**src/rtl/reg_bus_sequencer.sv**
```systemverilog
// reg_bus_sequencer: shares bus 1 (requester A) and bus 2 (requester B) for drive/latch register moves
module reg_bus_sequencer #(
    parameter int IDX_W = 3
) (
    input  logic                  Clk,
    input  logic                  Reset,
    input  logic                  a_req,
    input  logic [IDX_W-1:0]      a_src,
    input  logic [IDX_W-1:0]      a_dst,
    output logic                  a_ack,
    input  logic                  b_req,
    input  logic [IDX_W-1:0]      b_src,
    input  logic [IDX_W-1:0]      b_dst,
    output logic                  b_ack,
    output logic [2**IDX_W-1:0]   store,
    output logic [2**IDX_W-1:0]   store2,
    output logic [2**IDX_W-1:0]   load,
    output logic [2**IDX_W-1:0]   load2,
    output logic                  busy
);
    localparam int NREGS = 2**IDX_W;
    localparam logic [NREGS-1:0] ONE = 1;
    typedef enum logic [1:0] {IDLE, DRIVE, LATCH, NOP} state_t;
    state_t state;
    logic prio, ga, gb, ra, rb;
    logic [IDX_W-1:0] ad, bd;
    logic conflict, ga_n, gb_n, ra_n, rb_n;
    always_comb begin
        conflict = a_req && b_req && (a_dst == b_dst);
        ga_n = a_req && !(conflict && prio);
        gb_n = b_req && !(conflict && !prio);
        ra_n = ga_n && (a_src != a_dst);
        rb_n = gb_n && (b_src != b_dst);
    end
    assign busy = state != IDLE;
    // prio = 0 favours A, 1 favours B; it flips to the loser after each conflict
    always_ff @(posedge Clk) begin
        if (Reset) begin
            state  <= IDLE;
            prio   <= 1'b0;
            {ga, gb, ra, rb} <= '0;
            ad     <= '0;
            bd     <= '0;
            store  <= '0;
            store2 <= '0;
            load   <= '0;
            load2  <= '0;
            a_ack  <= 1'b0;
            b_ack  <= 1'b0;
        end else begin
            case (state)
                IDLE: if (a_req || b_req) begin
                    ga     <= ga_n;
                    gb     <= gb_n;
                    ra     <= ra_n;
                    rb     <= rb_n;
                    ad     <= a_dst;
                    bd     <= b_dst;
                    prio   <= conflict ? !prio : prio;
                    store  <= ra_n ? ONE << a_src : '0;
                    store2 <= rb_n ? ONE << b_src : '0;
                    a_ack  <= ga_n && !(ra_n || rb_n);
                    b_ack  <= gb_n && !(ra_n || rb_n);
                    state  <= (ra_n || rb_n) ? DRIVE : NOP;
                end
                DRIVE: begin
                    load  <= ra ? ONE << ad : '0;
                    load2 <= rb ? ONE << bd : '0;
                    a_ack <= ga;
                    b_ack <= gb;
                    state <= LATCH;
                end
                default: begin
                    store  <= '0;
                    store2 <= '0;
                    load   <= '0;
                    load2  <= '0;
                    a_ack  <= 1'b0;
                    b_ack  <= 1'b0;
                    state  <= IDLE;
                end
            endcase
        end
    end
endmodule

```
**config.mk**
```make
export PLATFORM = ihp-sg13g2
export DESIGN_NAME = reg_bus_sequencer
export DESIGN_NICKNAME = d
export VERILOG_FILES = /design/src/rtl/reg_bus_sequencer.sv
export SDC_FILE = /design/constraint.sdc
export NUM_CORES = 1
export LEC_CHECK = 0
export BUFFER_PORTS_ARGS = -buffer_cell sg13g2_buf_2
export CORE_MARGIN = 25
export CORE_UTILIZATION = 30
export DETAILED_ROUTE_END_ITERATION = 10
export PLACE_DENSITY_LB_ADDON = 0.12
export SLEW_MARGIN = 20
export SYNTH_ARGS = -nofsm -noshare
export SYNTH_HDL_FRONTEND = slang
export SYNTH_SLANG_ARGS = --single-unit
```
**constraint.sdc**
```tcl
create_clock -name Clk -period 2.7 [get_ports Clk]
set_input_delay 0.81 -clock Clk [delete_from_list [all_inputs] [get_ports Clk]]
set_output_delay 0.81 -clock Clk [all_outputs]
set_load 0.02 [all_outputs]
```
# Word level (Yosys, flattened, before mapping)
# Index checks and enable logic that the tools add are counted.
word_totals:
  n_memories: 0
  mem_bits_rw: 0
  mem_bits_ro: 0
  out_inout_bits: 35
  regBits: 47
  inputBits: 16
  latchBits: 0
  wordCells: 62
op_classes:
  order_cmp: 0
  addsub: 0
  div: 0
  bitwise: 1
  shift: 4
  n_mul: 0
  n_eq_ne: 5
  muxes: 17
  n_reduce_logical: 21
ops:
  columns: ["operator", "n"]
  rows:
  - ["$pmux W8 S2", 4]
  - ["$mux W8", 6]
  - ["$shl A1 B3 Y8 const A", 4]
  - ["$logic_and A1 B1 Y1", 10]
  - ["$ne A3 B3 Y1", 2]
  - ["$logic_not A1 Y1", 4]
  - ["$mux W2", 2]
  - ["$pmux W1 S2", 2]
  - ["$pmux W2 S2", 1]
  - ["$reduce_and A2 Y1", 2]
  - ["$eq A3 B3 Y1", 1]
  - ["$reduce_and A3 Y1", 1]
  - ["$eq A2 B1 Y1 const B", 1]
  - ["$logic_not A2 Y1", 1]
  - ["$logic_or A1 B1 Y1", 2]
  - ["$mux W1", 2]
  - ["$ne A2 B2 Y1 const B", 1]
  - ["$reduce_bool A2 Y1", 1]
  - ["$not A1 Y1", 1]

# Logic depth before layout (Yosys ltp)
logic_depth:
  word_depth: 11
  depth_mapped: 8
  ltp_nobuf: 5

# Worst setup path before layout
# OpenSTA, ideal clock, no wires.
synth_timing:
  path_type: "input to register"
  startpoint: "input a_dst[0]"
  endpoint: "register store[2]"
  n_path_buf: 0
  setup_time_ns: 0.131
  arrival_ns: 1.488
  stages: 5
  required_ns: 2.569
  slack_ns: 1.081
  cell_sequence: "xor2_1 -> or4_1 -> and3_2 -> nand4_1 -> o21ai_1"
synth_between:
  elab_chain_cells: 9
  word_cells_on_any_way: 10
  classes_between: "eq/ne (2); mux (3); reduce/logical (5)"
synth_rtl:
  columns: ["item", "line", "text"]
  rows:
  - ["from (decl)", "9", "input logic [IDX_W-1:0] a_dst,"]
  - ["$eq A3 B3 Y1", "29", "conflict = a_req && b_req && (a_dst == b_dst);"]
  - ["$logic_and A1 B1 Y1", "29", null]
  - ["$logic_and A1 B1 Y1", "30", "ga_n = a_req && !(conflict && prio);"]
  - ["$logic_not A1 Y1", "30", null]
  - ["$logic_and A1 B1 Y1", "30", null]
  - ["$logic_and A1 B1 Y1 *", "32", "ra_n = ga_n && (a_src != a_dst);"]
  - ["$mux W8 *", "60", "store <= ra_n ? ONE << a_src : '0;"]
  - ["$mux W8 *", "52", "IDLE: if (a_req || b_req) begin"]
  - ["$pmux W8 S2 *", "51", "case (state)"]
  - ["to (signal assigned)", "60", null]
  - ["to (decl)", "15", "output logic [2**IDX_W-1:0] store,"]
# Mark *: on every way between the ends. The rest lies on a longest branch, timed or not. The select of a mux whose other input is x is not followed.
# A chain may end at the register's enable or synchronous reset.

# Worst setup path after layout
layout_timing:
  startpoint: "register state[0]"
  endpoint: "output busy"
layout_between:
  elab_chain_cells: 1
layout_rtl:
  columns: ["item", "line", "text"]
  rows:
  - ["from (decl)", "24", "state_t state;"]
  - ["from (signal assigned)", "64", "state <= (ra_n || rb_n) ? DRIVE : NOP;"]
  - ["$reduce_bool A2 Y1", "35", "assign busy = state != IDLE;"]
  - ["to (decl)", "19", "output logic busy"]
# Every way passes these cells.

==> reports/qor.csv <==
stage,metric,value,unit
routing,Vias,1846,
setup_path,CP top delay family,flip-flops,
grt,Tot GR Track Use,4.28,%
final_layout,layout cell share with drive strength beyond 1,17.9,%
die,I/O pins,51,
power_and_ir_drop,leakage,0.519,uW
timing,max-slew violations,0,
power_and_ir_drop,pwr/cell area,284,nW/um^2
yosys,count of cell types in the netlist,26,
yosys,post-synthesis xor/xnor area fraction,3.65,%
power_and_ir_drop,Peak VDD IR,2140,uV
routing,routed length per instance,24.5,um
grt,GRT overflow,0,
routing,DRT antenna net count,0,
placed_design,HPWL reported at the end of detailed placement,6750,um
yosys,mux contribution to synthesized area,0,%
setup_path,CP endpoint kind,primary output,
routing,drt drc,0,
routing,vias per cell,5.43,
setup_path,Setup crit start kind,flip-flop,
grt,vias in the first global route,1917,
clock_network,clk sinks,47,
final_layout,post-layout net count,357,
yosys,complex-gate fraction of the synthesized area,12.8,%
placed_design,global placement routability congestion,0.501,
setup_path,maximum fanout along the worst path,8,
yosys,sequential share of the synthesized area,57.8,%
placed_design,pre-CTS WS,0.811,ns
routing,Metal3 WL post-DR,4250,um
setup_path,Setup CP Type,reg -> out,
timing,fin worst setup slack,1.03,ns
clock_network,CTS Root Cell,buf_4,
routing,Pre-antenna DRT Iters,4,
timing,FMAX,0.598,GHz
yosys,post-synthesis register bit count,47,
grt,global-route wire length before repair,12500,um
setup_path,worst stage delay on the critical path,0.25,ns
timing,setup_tns,0,ns
grt,largest net degree at the start of global routing,9,
timing,RSZ-0062 raised after global routing,false,
setup_path,crit path cell chain,nor2_2 > inv_1 > buf_2,
die,Core Rows,30,
timing,Tmin final,1.67,ns
worst_hold_path,Hold/Removal Path Class,reg -> reg,
run_status,status,completed,
placed_design,number of port buffers,50,
setup_path,CP max-delay cell,dfrbpq_1,
timing,crit share post-route,61.9,%
die,initial core utilization,30.6,%
job,Max-Cap Viols,0,
timing,Final setup viols,0,
routing,post-route Metal2 wirelength,4000,um
clock_network,clock slew at reported path FFs,0.04,ns
setup_path,CP bufs+invs,2,
grt,initial antenna violation count,0,
clock_network,CTS buffer count,9,
clock_network,post-cts sizing count,0,
clock_network,# hold bufs at CTS,0,
yosys,Ys Warns,1,
routing,WL final,8320,um
timing,clock skew,0.00501,ns
die,Die ar.,27300,sq um
clock_network,Setup Buffers After CTS,0,
yosys,post-synthesis simple-gate area fraction,22.7,%
clock_network,worst skew pair latency,0.24,ns
setup_path,worst path arrival time,0.86,ns
die,chip height,165,um
clock_network,CTS tree,built,
clock_network,maximum root-to-sink buffer count,2,
clock_network,htree depth,3,
timing,Least-Margin Pin Slew,0.256,ns
final_layout,Inserted Diodes,0,
yosys,"Cell Area, Synth",3980,sq um
final_layout,Layout area overhead,22.9,%
yosys,main combinational cell family by area after synthesis,simple AND/OR/NAND/NOR gates,
routing,DR iter-0 viols,82,
die,Well Taps,0,
setup_path,CP required,1.89,ns
yosys,Synth Instances,235,
yosys,syn_area_per_cell,16.9,sq um
die,Chip Width,165,um
timing,max-fanout violation count,0,
timing,final hold violations,0,
die,total core area,13000,sq um
routing,Metal4 WL,72,um
timing,Max-slew headroom,89.8,%
## logic make-up after synthesis
| logic type | count (synthesis) |
|---|---|
| simple gates | 109 |
| compound gates | 52 |
| flops | 47 |
| buf+inv | 16 |
| xor+xnor | 10 |
| other cells | 1 |
## path summary, 6_finish.rpt
| check | slack [ns] | depth (start not counted) | startpoint | end |
|---|---|---|---|---|
| setup reg to reg | 1.42 | 5 | state[0] | store2[1] |
| setup / recovery | 1.03 | 3 | state[0] | busy |
| hold reg to reg | 0.29 | 2 | store2[6] | store2[6] |
| hold / removal | 0.29 | 2 | store2[6] | store2[6] |
## per-stage QoR
stage	total power, uW	cell area, sq um	hold slack (ns)	util [%]	instances
floorplan	1080	4320	0.285	-	281
global placement	1130	4760	0.275	36.6	330
detailed placement	1130	4760	0.275	36.6	330
CTS	1400	4900	0.289	37.6	340
global route	1450	4900	0.301	37.6	340
finish	1390	4900	0.285	37.6	340
## cells in the final DEF (no fill, tap or decap), drive strengths merged, types with 3 or more instances in the layout
| cell | instances |
|---|---|
| a21oi | 13 |
| a22oi | 19 |
| and2 | 4 |
| and3 | 4 |
| buf | 69 |
| dfrbpq | 47 |
| inv | 6 |
| nand2 | 39 |
| nand2b | 4 |
| nand3 | 5 |
| nand4 | 5 |
| nor2 | 31 |
| nor2b | 7 |
| o21ai | 19 |
| or2 | 4 |
| tiehi | 47 |
| xnor2 | 7 |
| xor2 | 3 |
## cell usage after synthesis
master | number | area [sq um]
a21oi_1 | 13 | 118
a221oi_1 | 1 | 14.5
a22oi_1 | 19 | 206
and2_1 | 4 | 36.3
and3_1 | 3 | 38.1
and3_2 | 1 | 12.7
buf_1 | 9 | 65.3
buf_2 | 2 | 18.1
dfrbpq_1 | 47 | 2300
inv_1 | 5 | 27.2
nand2_1 | 39 | 283
nand2b_1 | 4 | 36.3
nand3_1 | 5 | 45.4
nand3b_1 | 1 | 12.7
nand4_1 | 5 | 54.4
nor2_1 | 30 | 218
nor2_2 | 1 | 10.9
nor2b_1 | 7 | 63.5
nor3_1 | 2 | 18.1
nor4_1 | 1 | 10.9
o21ai_1 | 19 | 172
or2_1 | 4 | 36.3
or4_1 | 2 | 29.0
tiehi | 1 | 7.26
xnor2_1 | 7 | 102
xor2_1 | 3 | 43.5
## tightest hold or removal path: cells and delay by family (launching register included)
family	cells	cell delay, ns
flip-flops	1	0.18
AO/OA/AOI/OAI	1	0.04
AND/OR/NAND/NOR	1	0.04
## metal layers
metal	GRT usage, %	share of wire, %	up-vias
Metal2	9.68	48	833
Metal3	7.63	51	13
Metal4	0	0.87	0
Metal5	0	0	-
Metal1	-	-	1000
## power breakdown
group	switching, uW	internal [uW]	total (uW)
Sequential	13.3	971	984
Combinational	85.8	42.9	129
Clock	153	124	277
## flip-flops by register name, summed over array words and instances (netlist names)
signal  flops
ga          1
load2       8
rb          1
gb          1
load        8
store2      8
bd          3
state       2
a_ack       1
store       8
ra          1
b_ack       1
prio        1
ad          3
## layout make-up
type / instances / area [sq um]
tie cells: 47 / 341
inverters: 5 / 27.2
fillers: 865 / 8110
multi-input cells: 171 / 1560
flip-flops and latches: 47 / 2300
repair buffers: 60 / 526
clock buffers: 9 / 131
clock inverters: 1 / 5.44
(Power assumes the default switching activity.)
